File: src/rtl/axil_regbank_pkg.sv
// Shared response codes and channel state encodings for the AXI4-Lite register bank.
package axil_regbank_pkg;

  localparam logic [1:0] RESP_OKAY   = 2'b00;
  localparam logic [1:0] RESP_SLVERR = 2'b10;

  typedef enum logic {
    W_IDLE = 1'b0,
    W_RESP = 1'b1
  } w_state_t;

  typedef enum logic {
    R_IDLE = 1'b0,
    R_DATA = 1'b1
  } r_state_t;

endpackage

File: src/rtl/axil_regbank_wjoin.sv
// AW/W one-entry buffers, address/data join and B response handshake.
// state  | meaning
// W_IDLE | accepting AW and W; commit fires once both are present
// W_RESP | BVALID high, waiting for BREADY
module axil_regbank_wjoin
  import axil_regbank_pkg::*;
#(
  parameter int DATA_WIDTH = 32,
  parameter int ADDR_WIDTH = 32
) (
  input  logic                    clk,
  input  logic                    rst,
  input  logic [ADDR_WIDTH-1:0]   awaddr,
  input  logic                    awvalid,
  output logic                    awready,
  input  logic [DATA_WIDTH-1:0]   wdata,
  input  logic [DATA_WIDTH/8-1:0] wstrb,
  input  logic                    wvalid,
  output logic                    wready,
  output logic [1:0]              bresp,
  output logic                    bvalid,
  input  logic                    bready,
  input  logic                    c_err,
  output logic                    commit,
  output logic [ADDR_WIDTH-1:0]   c_addr,
  output logic [DATA_WIDTH-1:0]   c_data,
  output logic [DATA_WIDTH/8-1:0] c_strb
);

  w_state_t                w_state, w_state_nxt;
  logic                    aw_full, w_full;
  logic [ADDR_WIDTH-1:0]   aw_buf;
  logic [DATA_WIDTH-1:0]   w_buf;
  logic [DATA_WIDTH/8-1:0] s_buf;
  logic                    aw_hs, w_hs;

  assign awready = !rst && (w_state == W_IDLE) && !aw_full;
  assign wready  = !rst && (w_state == W_IDLE) && !w_full;
  assign aw_hs   = awvalid && awready;
  assign w_hs    = wvalid && wready;
  assign bvalid  = (w_state == W_RESP);

  // A beat arriving on the commit edge bypasses its buffer, so the
  // commit lands on the edge where the second half of the pair is accepted.
  assign commit = !rst && (w_state == W_IDLE) && (aw_full || aw_hs) && (w_full || w_hs);
  assign c_addr = aw_full ? aw_buf : awaddr;
  assign c_data = w_full ? w_buf : wdata;
  assign c_strb = w_full ? s_buf : wstrb;

  always_comb begin
    w_state_nxt = w_state;
    case (w_state)
      W_IDLE:  if (commit) w_state_nxt = W_RESP;
      W_RESP:  if (bready) w_state_nxt = W_IDLE;
      default: w_state_nxt = W_IDLE;
    endcase
  end

  always_ff @(posedge clk) begin
    if (rst) begin
      w_state <= W_IDLE;
      aw_full <= 1'b0;
      w_full  <= 1'b0;
      aw_buf  <= '0;
      w_buf   <= '0;
      s_buf   <= '0;
      bresp   <= RESP_OKAY;
    end else begin
      w_state <= w_state_nxt;
      if (commit) begin
        aw_full <= 1'b0;
        w_full  <= 1'b0;
        bresp   <= c_err ? RESP_SLVERR : RESP_OKAY;
      end else begin
        if (aw_hs) begin
          aw_full <= 1'b1;
          aw_buf  <= awaddr;
        end
        if (w_hs) begin
          w_full <= 1'b1;
          w_buf  <= wdata;
          s_buf  <= wstrb;
        end
      end
    end
  end

endmodule

File: src/rtl/axil_regbank.sv
// AXI4-Lite register bank: address decode, byte-lane storage and read channel.
// state  | meaning
// R_IDLE | ARREADY high, waiting for a read address
// R_DATA | RVALID high with captured data, waiting for RREADY
module axil_regbank
  import axil_regbank_pkg::*;
#(
  parameter int                             DATA_WIDTH = 32,
  parameter int                             ADDR_WIDTH = 32,
  parameter int                             NUM_REGS   = 8,
  parameter logic [NUM_REGS-1:0]            RO_MASK    = '0,
  parameter logic [NUM_REGS*DATA_WIDTH-1:0] RESET_VAL  = '0
) (
  input  logic                           clk,
  input  logic                           rst,
  input  logic [ADDR_WIDTH-1:0]          awaddr,
  input  logic [2:0]                     awprot,
  input  logic                           awvalid,
  output logic                           awready,
  input  logic [DATA_WIDTH-1:0]          wdata,
  input  logic [DATA_WIDTH/8-1:0]        wstrb,
  input  logic                           wvalid,
  output logic                           wready,
  output logic [1:0]                     bresp,
  output logic                           bvalid,
  input  logic                           bready,
  input  logic [ADDR_WIDTH-1:0]          araddr,
  input  logic [2:0]                     arprot,
  input  logic                           arvalid,
  output logic                           arready,
  output logic [DATA_WIDTH-1:0]          rdata,
  output logic [1:0]                     rresp,
  output logic                           rvalid,
  input  logic                           rready,
  input  logic [NUM_REGS*DATA_WIDTH-1:0] hw_in,
  output logic [NUM_REGS*DATA_WIDTH-1:0] reg_q,
  output logic [NUM_REGS-1:0]            wr_pulse
);

  localparam int STRB_W   = DATA_WIDTH / 8;
  localparam int OFF_BITS = $clog2(STRB_W);
  localparam int IDX_W    = (NUM_REGS > 1) ? $clog2(NUM_REGS) : 1;

  function automatic logic addr_err(input logic [ADDR_WIDTH-1:0] a);
    logic [ADDR_WIDTH-1:0] word;
    word = a >> OFF_BITS;
    return (word >= ADDR_WIDTH'(NUM_REGS)) || (a[OFF_BITS-1:0] != '0);
  endfunction

  function automatic logic [IDX_W-1:0] addr_idx(input logic [ADDR_WIDTH-1:0] a);
    return IDX_W'(a >> OFF_BITS);
  endfunction

  logic [NUM_REGS-1:0][DATA_WIDTH-1:0] regs;
  logic [NUM_REGS-1:0][DATA_WIDTH-1:0] hw_arr;
  logic                                unused_prot;

  assign reg_q       = regs;
  assign hw_arr      = hw_in;
  assign unused_prot = ^{awprot, arprot};

  logic                  commit, w_err;
  logic [ADDR_WIDTH-1:0] c_addr;
  logic [DATA_WIDTH-1:0] c_data;
  logic [STRB_W-1:0]     c_strb;
  logic [IDX_W-1:0]      w_idx;

  assign w_idx = addr_idx(c_addr);
  assign w_err = addr_err(c_addr) || RO_MASK[w_idx];

  axil_regbank_wjoin #(
    .DATA_WIDTH (DATA_WIDTH),
    .ADDR_WIDTH (ADDR_WIDTH)
  ) u_wjoin (
    .clk     (clk),
    .rst     (rst),
    .awaddr  (awaddr),
    .awvalid (awvalid),
    .awready (awready),
    .wdata   (wdata),
    .wstrb   (wstrb),
    .wvalid  (wvalid),
    .wready  (wready),
    .bresp   (bresp),
    .bvalid  (bvalid),
    .bready  (bready),
    .c_err   (w_err),
    .commit  (commit),
    .c_addr  (c_addr),
    .c_data  (c_data),
    .c_strb  (c_strb)
  );

  always_ff @(posedge clk) begin
    if (rst) begin
      regs     <= RESET_VAL;
      wr_pulse <= '0;
    end else begin
      wr_pulse <= '0;
      if (commit && !w_err) begin
        for (int b = 0; b < STRB_W; b++) begin
          if (c_strb[b]) regs[w_idx][b*8 +: 8] <= c_data[b*8 +: 8];
        end
        wr_pulse[w_idx] <= 1'b1;
      end
    end
  end

  r_state_t         r_state, r_state_nxt;
  logic             ar_hs, r_err;
  logic [IDX_W-1:0] r_idx;

  assign arready = !rst && (r_state == R_IDLE);
  assign ar_hs   = arvalid && arready;
  assign rvalid  = (r_state == R_DATA);
  assign r_idx   = addr_idx(araddr);
  assign r_err   = addr_err(araddr);

  always_comb begin
    r_state_nxt = r_state;
    case (r_state)
      R_IDLE:  if (ar_hs) r_state_nxt = R_DATA;
      R_DATA:  if (rready) r_state_nxt = R_IDLE;
      default: r_state_nxt = R_IDLE;
    endcase
  end

  // Reading regs (not the commit data) here returns the pre-write value
  // when a write to the same register commits on the same edge.
  always_ff @(posedge clk) begin
    if (rst) begin
      r_state <= R_IDLE;
      rdata   <= '0;
      rresp   <= RESP_OKAY;
    end else begin
      r_state <= r_state_nxt;
      if (ar_hs) begin
        if (r_err) begin
          rdata <= '0;
          rresp <= RESP_SLVERR;
        end else begin
          rdata <= RO_MASK[r_idx] ? hw_arr[r_idx] : regs[r_idx];
          rresp <= RESP_OKAY;
        end
      end
    end
  end

endmodule

File: config.mk
export PLATFORM = asap7
export DESIGN_NAME = axil_regbank
export DESIGN_NICKNAME = d
export VERILOG_FILES = /design/src/rtl/axil_regbank_pkg.sv /design/src/rtl/axil_regbank_wjoin.sv /design/src/rtl/axil_regbank.sv
export SDC_FILE = /design/constraint.sdc
export NUM_CORES = 1
export LEC_CHECK = 0
export ABC_AREA = 1
export BUFFER_PORTS_ARGS = -buffer_cell BUFx2_ASAP7_75t_R
export CAP_MARGIN = 20
export CELL_PAD_IN_SITES_DETAIL_PLACEMENT = 0
export CELL_PAD_IN_SITES_GLOBAL_PLACEMENT = 2
export CORE_MARGIN = 1
export CORE_UTILIZATION = 36
export CORNER = TC
export DETAILED_ROUTE_END_ITERATION = 7
export PLACE_DENSITY = 0.84
export SYNTH_ARGS = -nofsm -noshare
export SYNTH_HDL_FRONTEND = slang
export SYNTH_SLANG_ARGS = --single-unit
File: constraint.sdc
# times in ps, capacitances in fF
create_clock -name clk -period 666 [get_ports clk]
set_input_delay 66.6 -clock clk [delete_from_list [all_inputs] [get_ports clk]]
set_output_delay 66.6 -clock clk [all_outputs]
set_load 5 [all_outputs]
Yosys cells after proc, flatten, opt, wreduce, memory -nomap -nowiden:

Memory sizes are Yosys's and may differ from the RTL's.
Index checks and enable logic that the tools add are counted.

* register bits after elaboration: 372
* word-level logic and storage cells: 99
* memories kept: 2
* output and inout port bits: 305
* input port bits: 369
* ROM bits: 16

Memory list
* (no name shown): words 8, bits a word 1, read ports 1, clocked after Yosys merged registers in 0, wr ports 0, line axil_regbank.sv:142 `rdata <= RO_MASK[r_idx] ? hw_arr[r_idx] : regs[r_idx];`
* (no name shown): words 8, bits a word 1, read ports 1, clocked after Yosys merged registers in 0, wr ports 0, line axil_regbank.sv:69 `assign w_err = addr_err(c_addr) || RO_MASK[w_idx];`

* mux-type cells: 43
* reductions and logical operators: 26
* bitwise operators: 4
* magnitude comparators: 5

Operators by type and width (count)
* two-way mux 256 bit: 10
* bitwise mux 256 bit: 4
* demux 32 bit (select 3 bit): 4
* two-way mux 32 bit: 7
* binary-select mux 32 bit (select 3 bit): 2
* greater-or-equal comparator 30 x 4 -> 1 bit (second input constant): 2
* two-way mux 24 bit: 1
* two-way mux 16 bit: 1
* logical AND 1 bit: 11
* < comparator 3 x 4 -> 1 bit (second input constant): 2
* two-way mux 8 bit: 1
* two-way mux 1 bit: 7
* logical OR 1 bit: 5
* logical NOT 1 bit: 4
* two-way mux 2 bit: 2
* two-way mux 4 bit: 1
* inverter 1 bit: 4
* one-hot mux 1 bit (2 select lines): 2
* AND reduction 2 bit: 2
* nonzero test 2 bit: 2
* OR reduction 2 bit: 2
* demux 1 bit (select 3 bit): 1
* greater-or-equal comparator 3 x 1 -> 1 bit (second input constant): 1

Logic depth before layout (Yosys ltp):

Gate-level depths: netlist of the first run.

* word-level depth: 20
* mapped depth: 15
* gate-level depth less buffers: 11

Modules after synthesis:

Synthesis of the first run repeated with hierarchy kept, for this count alone.

* cells, all modules: 2655
* area total of the unflattened synthesis: 328.823 um2

By module, submodules not included
* axil_regbank: instances 1, area each 258.081 um2, cells an instance 2096, seq. area each 86.897 um2
* axil_regbank_wjoin: instances 1, area each 70.742 um2, cells an instance 559, seq. area each 20.995 um2

Least setup slack after synthesis of the first run:

Ideal clock, no wire load.

* path kind: input-to-reg
* start point: input rst
* end point: register regs, in the netlist reg_q[228]
* required time: 645.5 ps
* setup time: 20.5 ps
* stages: 13
* path slack: 321.1 ps
* arrival: 324.4 ps
* path buffers: 3
* cell sequence: BUFx6f INVx8 NAND2x2 NOR3x2 NAND2x2 NOR2x2 NAND2x2 NOR2x2 BUFx12f BUFx12f NAND3x2 OAI21x1 NOR2x2

* longest elaborated chain between the ends: 8
* elaborated cells on any way between the ends: 11
* those cells by class: reduce/logical (11)

RTL lines
* start: declaration: line axil_regbank.sv:15 `input logic rst,`
* logical NOT 1 bit: line axil_regbank_wjoin.sv:37, axil_regbank_wjoin.sv:38, axil_regbank_wjoin.sv:45
* logical AND 1 bit: line axil_regbank_wjoin.sv:37, axil_regbank_wjoin.sv:38, axil_regbank_wjoin.sv:45
* logical AND 1 bit: line axil_regbank_wjoin.sv:37 `assign awready = !rst && (w_state == W_IDLE) && !aw_full;`
* logical AND 1 bit: line axil_regbank_wjoin.sv:39 `assign aw_hs = awvalid && awready;`
* logical OR 1 bit: line axil_regbank_wjoin.sv:45 `assign commit = !rst && (w_state == W_IDLE) && (aw_full || aw_hs) && (w_full || w_hs);`
* logical AND 1 bit (2 in series): line axil_regbank_wjoin.sv:45
* logical AND 1 bit: line axil_regbank.sv:100 `if (commit && !w_err) begin`
* end signal: indexed assignment: line axil_regbank.sv:102 `if (c_strb[b]) regs[w_idx][b*8 +: 8] <= c_data[b*8 +: 8];`
* end: declaration: line axil_regbank.sv:54 `logic [NUM_REGS-1:0][DATA_WIDTH-1:0] regs;`

Several ways; a longest one is shown, not always the timed one.
A chain may end at the register's enable or synchronous reset.

Final worst setup path of the first run:

* start point: register u_wjoin.w_full
* end point: register regs, in the netlist reg_q[211]

* longest elaborated chain between the ends: 14
* elaborated cells on any way between the ends: 21
* those cells by class: mux (15); reduce/logical (6)

RTL lines
* start: declaration: line axil_regbank_wjoin.sv:31 `logic aw_full, w_full;`
* start signal: assignment: line axil_regbank_wjoin.sv:63 `w_full <= 1'b0;`
* start signal: assignment: line axil_regbank_wjoin.sv:72 `w_full <= 1'b0;`
* start signal: assignment: line axil_regbank_wjoin.sv:80 `w_full <= 1'b1;`
* two-way mux 4 bit: line axil_regbank_wjoin.sv:48 `assign c_strb = w_full ? s_buf : wstrb;`
* two-way mux 256 bit: line axil_regbank.sv:102
* two-way mux 256 bit: line axil_regbank.sv:100
* two-way mux 256 bit: line axil_regbank.sv:95 `if (rst) begin`
* bitwise mux 256 bit: line axil_regbank.sv:102
* two-way mux 256 bit: line axil_regbank.sv:102
* two-way mux 256 bit: line axil_regbank.sv:100
* two-way mux 256 bit: line axil_regbank.sv:95
* bitwise mux 256 bit: line axil_regbank.sv:102
* two-way mux 256 bit: line axil_regbank.sv:102
* two-way mux 256 bit: line axil_regbank.sv:100
* two-way mux 256 bit: line axil_regbank.sv:95
* bitwise mux 256 bit: line axil_regbank.sv:102
* two-way mux 256 bit: line axil_regbank.sv:102

Several ways; a longest one is shown, not always the timed one. The select of a mux whose other input is x is not followed.

==> impl_metrics.csv, run 1 <==
group,metric,value,unit
global_routing,track_usage,10.91,%
clock_tree,clk_pin_slew,17,ps
sta,max_clock_freq,1791,MHz
synth,yosys_most_used_dff,"DFFHQNx1",
worst_setup_path,cp_slowest_cell,"INVx1",
global_routing,m4_usage,5.137,%
worst_setup_path,critPathMaxFanout,42,
worst_setup_path,cpPeakStageDelay,136,ps
synth,synth_area_leaders,"DFFHQNx1 34%, NOR2x1 14%, OAI21x1 12%",
finish,fin_cells,3173,
global_routing,use_m3,19.10,%
synth,async_flop_share,0,%
synth,ys.warnings.count,1,
synth,yosysSeqAreaShare,33.88,%
routing,ant_nets,0,
synth,synth_largest_area_cell,"DFFHQNx1",
global_routing,grt_first_pass_wirelength,13.29,mm
sta,relSlewSlack,31.19,%
sta,hold_ws,9.390,ps
global_routing,use_m2,27.69,%
sta,worst_slew_pin_slew,220.2,ps
sta,rsz0062_at_grt,"no",
sta,min_period,558.3,ps
worst_setup_path,path_class,"reg -> reg",
worst_setup_path,start_kind,"register",
sta,setup_viol,0,
clock_tree,cts_root_buffer,"BUFx8",
sta,maxSlewViolCount,0,
min_path,worstHoldStart,"wdata[20]",
synth,synth_common_cells,"512 x NOR2x1, 381 x AO21x1, 370 x DFFHQNx1",
synth,syn_area,318.4,µm²
floorplanning,io_pins,674,
synth,synth_cells,2601,
power_and_ir_drop,ir_worst_vdd,0.001817,V
synth,synth_top_area_share,33.88,%
clock_tree,cts_tree,"done",
finish,drive_gt1_share,25.31,%
clock_tree,clk_path_buf_depth,3,
worst_setup_path,cpMostUsedCell,"NOR2x1",
global_routing,gr-total-overflow,0,
sta,worst_slack,107.7,ps
sta,tns,0,ps
finish,final_nets,3254,
synth,ys_types,38,
worst_setup_path,worstReg2RegStart,"u_wjoin.w_full",
finish,area_growth,10.31,%
routing,viasPerCell,7.339,
outcome,status,"finished, final reports clean",
global_routing,grt_max_degree,144,
floorplanning,core,874.1,µm²
clock_tree,numCtsBuffers,23,
synth,synth.avg_cell_area,0.1224,µm²
synth,ys_ff_latch,370,
floorplanning,die_w,31.74,µm
power_and_ir_drop,power_density,3992,nW/µm²
power_and_ir_drop,p_leak,0.3161,µW
finish,antenna_cells,0,
placed_design,port_buffers,409,
routing,drcViolationCount,0,
routing,first_iter_violations,385,
worst_setup_path,critPathLaunch,"u_wjoin.w_full",
synth,yosysMostFrequentCell,"NOR2x1",
routing,post_drt_wl_per_cell,2.964,µm
routing,num_vias,23290,
clock_tree,htree_levels,1,
run,cap_violations,0,
floorplanning,die_area,1007,µm²
placed_design,dp.cells,3130,
global_routing,grt.busiest_layer,"M2",
clock_tree,cts-resized-gates,0,
sta,finalCritPeriodShare,83.83,%
routing,routed_wl,9.405,mm
placed_design,post-place-ws,119.0,ps
clock_tree,insertion_delay,97,ps
floorplanning,num_rows,109,
worst_setup_path,arrival,644,ps
placed_design,dp_hpwl,7.121,mm
worst_setup_path,crit_required,752,ps
worst_setup_path,crit_path_end_kind,"register",
worst_setup_path,worstPathCellList,"BUFx3 -> NOR2x1 -> AO21x1 -> INVx1 -> NOR3x1 -> NOR2x1 -> NOR2x2",
floorplanning,initial_core_util,36.43,%
floorplanning,die_h,31.74,µm
placed_design,gp_congestion,0.5772,
global_routing,grt_pass1_vias,20570,
clock_tree,cts_sinks,370,
min_path,min_path_type,"in -> reg",
sta,hold_viol,0,
sta,fin_worst_skew,11.31,ps
routing,dr.pass1.iters,4,
==> placed cells by master (no fill, tap or decap), drive strengths merged, types with 5 or more instances in the layout <==
master	count
AOI21	32
AND3	17
NAND2	116
OR3	5
OAI21	325
OA21	6
AND2	78
OA211	14
NAND3	36
NOR3	56
AO21	381
INV	356
BUF	477
DFFHQN	370
NOR2	619
==> worst paths after layout <==
check | endpoint | slack (ps) | depth (start not counted)
max | reg_q[211] | 108 | 7
min | u_wjoin.w_buf[20] | 9 | 3
max reg2reg | reg_q[211] | 108 | 7
min reg2reg | rdata[17] | 66 | 2
==> report_power, final <==
group	total, µW	internal, µW	switching (µW)	leakage [µW]
Clock	531	287	244	0.0143
Combinational	200	64.2	135	0.221
Sequential	672	666	5.15	0.0811
==> per-layer routing <==
| metal | part of all wire [%] | vias up | wire length, µm |
|---|---|---|---|
| M2 | 42 | 12860 | 3982 |
| M4 | 13 | 234 | 1234 |
| M7 | 0.043 | - | 4 |
| M6 | 0.13 | 2 | 12 |
| M5 | 3.1 | 4 | 290 |
| M1 | - | 8725 | - |
| M3 | 41 | 1467 | 3881 |
==> worst max-delay path: cells and delay by family (launching register included) <==
kind,cells,cell delay [ps]
buf+inv,2,205
simple gates,4,188
compound gates,1,74
flops,1,64
==> sequential cells by signal, summed over array words and instances (netlist names) <==
name	flops
u_wjoin.w_full	1
wr_pulse	8
rresp	1
u_wjoin.aw_buf	32
u_wjoin.w_buf	32
reg_q	256
u_wjoin.s_buf	4
u_wjoin.bvalid	1
u_wjoin.bresp	1
rvalid	1
u_wjoin.aw_full	1
rdata	32
==> cell families after synthesis <==
family / count (synthesis) / synth area share, %
compound gates: 761 / 24.38
buf+inv: 536 / 10.84
flops: 370 / 33.88
other cells: 1 / 0.01374
simple gates: 933 / 30.88
==> timing repair <==
item | 4_1_cts | 5_1_grt
setup buffers | 0 | 0
hold buffers | 2 | 0
endpoints found under the hold margin | 2 | 0
==> area by class of cell <==
class | count | area, µm²
tie | 2 | 0.08748
timing repair buffer | 439 | 33.67
multi-input combinational | 1694 | 176.0
clock inverter | 2 | 0.1750
fill | 4498 | 522.8
inverter | 355 | 16.29
tap | 273 | 7.961
clock buffer | 38 | 9.200
sequential | 370 | 107.9
==> per-stage QoR <==
step	total power (µW)	util, %	instance area (µm²)
floorplan	870.5	-	318.5
global placement	892.2	39.04	341.3
detailed placement	893.7	39.04	341.3
CTS	1407	40.13	350.8
global route	1434	40.18	351.2
finish	1402	40.18	351.2
Power figures use the tool's default switching activity.
==> run 2, diff against run 1 <==
--- a/config.mk
+++ b/config.mk
@@ -11,10 +11,10 @@
 export CELL_PAD_IN_SITES_DETAIL_PLACEMENT = 0
 export CELL_PAD_IN_SITES_GLOBAL_PLACEMENT = 2
 export CORE_MARGIN = 1
-export CORE_UTILIZATION = 36
+export CORE_UTILIZATION = 30
 export CORNER = TC
 export DETAILED_ROUTE_END_ITERATION = 7
-export PLACE_DENSITY = 0.84
+export PLACE_DENSITY = 0.75
 export SYNTH_ARGS = -nofsm -noshare
 export SYNTH_HDL_FRONTEND = slang
 export SYNTH_SLANG_ARGS = --single-unit
==> constraint.sdc (replaced) <==
# times in ps, capacitances in fF
create_clock -name clk -period 460 [get_ports clk]
set_input_delay 46 -clock clk [delete_from_list [all_inputs] [get_ports clk]]
set_output_delay 46 -clock clk [all_outputs]
set_load 5 [all_outputs]
==> impl_metrics.csv, run 2 (same netlist as run 1, synthesis figures left out) <==
group,metric,value,unit
outcome,status,"finished, violations left",
outcome,violations,"slew limit",
sta,hold_ws,6.806,ps
global_routing,grt_first_pass_wirelength,13.79,mm
placed_design,port_buffers,409,
min_path,worstHoldStart,"wdata[5]",
placed_design,dp.cells,3190,
routing,dr.pass1.iters,4,
worst_setup_path,path_class,"reg -> reg",
floorplanning,die_w,34.58,µm
finish,largest_register_ffs,256,
routing,post_drt_wl_per_cell,2.951,µm
routing,drcViolationCount,0,
clock_tree,numCtsBuffers,24,
sta,worst_slew_pin_slew,361.2,ps
finish,final_nets,3394,
routing,num_vias,23410,
sta,relSlewSlack,-12.86,%
finish,fin_cells,3344,
sta,min_period,449.2,ps
clock_tree,insertion_delay,98,ps
global_routing,gr-total-overflow,0,
min_path,min_to,"u_wjoin.w_buf[5]",
routing,ant_nets,0,
finish,fill_cells,5424,
finish,fin_util,34.58,%
power_and_ir_drop,ir_worst_vdd,0.003190,V
worst_setup_path,worstReg2RegStart,"u_wjoin.aw_full",
routing,routed_wl,9.869,mm
clock_tree,htree_levels,1,
sta,fin_worst_skew,9.911,ps
floorplanning,num_rows,120,
clock_tree,cts_sinks,370,
power_and_ir_drop,p_leak,0.3314,µW
sta,setup_viol,0,
finish,final_common_cell,"BUFx2",
routing,first_iter_violations,348,
floorplanning,initial_core_util,30.23,%
floorplanning,die_area,1196,µm²
worst_setup_path,critPathMaxFanout,37,
finish,fin_area,364.2,µm²
power_and_ir_drop,power_density,5806,nW/µm²
worst_setup_path,arrival,534,ps
placed_design,place_area,345.4,µm²
clock_tree,cts-resized-gates,0,
global_routing,grt_pass1_vias,20590,
run,cap_violations,0,
clock_tree,clk_pin_slew,19,ps
finish,drive_gt1_share,28.82,%
worst_setup_path,r2r_cells,11,
worst_setup_path,timing.rr.end,"reg_q[39]",
finish,layout_common_cells,"522 x BUFx2, 512 x NOR2x1, 381 x AO21x1",
sta,max_clock_freq,2226,MHz
global_routing,grt_max_degree,97,
sta,finalCritPeriodShare,97.64,%
worst_setup_path,worstPathCellList,"INVx5 -> NOR2x1 -> INVx1 -> NOR2x1 -> NAND2x1 -> NAND2x1 -> NAND3x2 -> BUFx10 -> NOR3x1 -> NOR2x1 -> NOR2x2",
floorplanning,core,1053,µm²
worst_setup_path,crit_path_end_kind,"register",
power_and_ir_drop,power,2114,µW
routing,viasPerCell,7.000,
min_path,hold_depth,4,
sta,maxSlewViolCount,31,
clock_tree,clk_path_buf_depth,3,
global_routing,track_usage,9.603,%
worst_setup_path,cpPeakStageDelay,90,ps
finish,area_growth,14.38,%
placed_design,dp_hpwl,7.403,mm
sta,rsz0062_at_grt,"yes",
finish,antenna_cells,0,
worst_setup_path,r2r_slack,11,ps
clock_tree,cts_tree,"done",
worst_setup_path,cp_slowest_cell,"NOR3x1",
clock_tree,cts_root_buffer,"BUFx8",
sta,hold_viol,0,
placed_design,gp_congestion,0.5607,
floorplanning,io_pins,674,
worst_setup_path,crit_required,545,ps
worst_setup_path,start_kind,"register",
min_path,min_path_type,"in -> reg",
worst_setup_path,cpMostUsedCell,"NOR2x1",
floorplanning,die_h,34.58,µm
==> run 2: changes by cell type in the layout (fill, tap and decap cells not counted) <==
cell and delta:
BUFx16f +2, BUFx3 +27, INVx6 +1, BUFx10 +4, BUFx2 +103, BUFx6f +2, INVx5 +1, INVx3 +1
BUFx4f +2
==> run 2: report_power, final <==
group	switching, µW	internal, µW
sequential	6.33	965
clock	374	457
combinational	202	110
==> run 2: how the worst max path moves through the flow <==
stage	start	to	slack [ps]
final	u_wjoin.aw_full	reg_q[39]	11
after global routing	u_wjoin.aw_full	reg_q[218]	-2
after CTS	u_wjoin.w_full	reg_q[39]	29
after detailed placement	rst	reg_q[236]	31
after global placement	rst	reg_q[238]	36
after floorplan	u_wjoin.aw_full	reg_q[228]	123
==> run 2: per-stage QoR <==
stage / TNS, ps / setup WS (ps)
2_1_floorplan: 0 / 123.4
3_3_place_gp: 0 / 36.48
3_5_place_dp: 0 / 30.65
4_1_cts: 0 / 29.06
5_1_grt: -4.406 / -2.190
6_report: 0 / 10.84
==> run 2: metal layers <==
layer	routed length (µm)	vias to the layer above	global-route usage (%)
M5	225	0	1.333
M7	0	-	0
M2	4450	13040	24.83
M4	985	218	3.571
M6	0	0	0
M1	-	9010	-
M3	4208	1136	17.34
==> run 2: repair_timing <==
action / 4_1_cts / 5_1_grt
hold buffers: 109 / 0
setup buffers: 0 / 0
endpoints found under the setup margin: 0 / 5
endpoints found under the hold margin: 74 / 0
==> run 2: layout make-up <==
| type | instances | area, µm² | area share [%] |
|---|---|---|---|
| multi-input combinational | 1694 | 176.0 | 48.31 |
| inverter | 355 | 16.29 | 4.472 |
| clock inverter | 5 | 0.4666 | 0.1281 |
| sequential | 370 | 107.9 | 29.63 |
| tie | 2 | 0.08748 | 0.02402 |
| tap | 301 | 8.777 | 2.410 |
| timing repair buffer | 578 | 44.73 | 12.28 |
| clock buffer | 39 | 9.987 | 2.742 |
==> run 2: worst max-delay path, delay by kind of cell, from the launching register on <==
family	cells	cell delay, ps
and+or+nand+nor	8	241
buffers and inverters	3	80
DFF	1	68
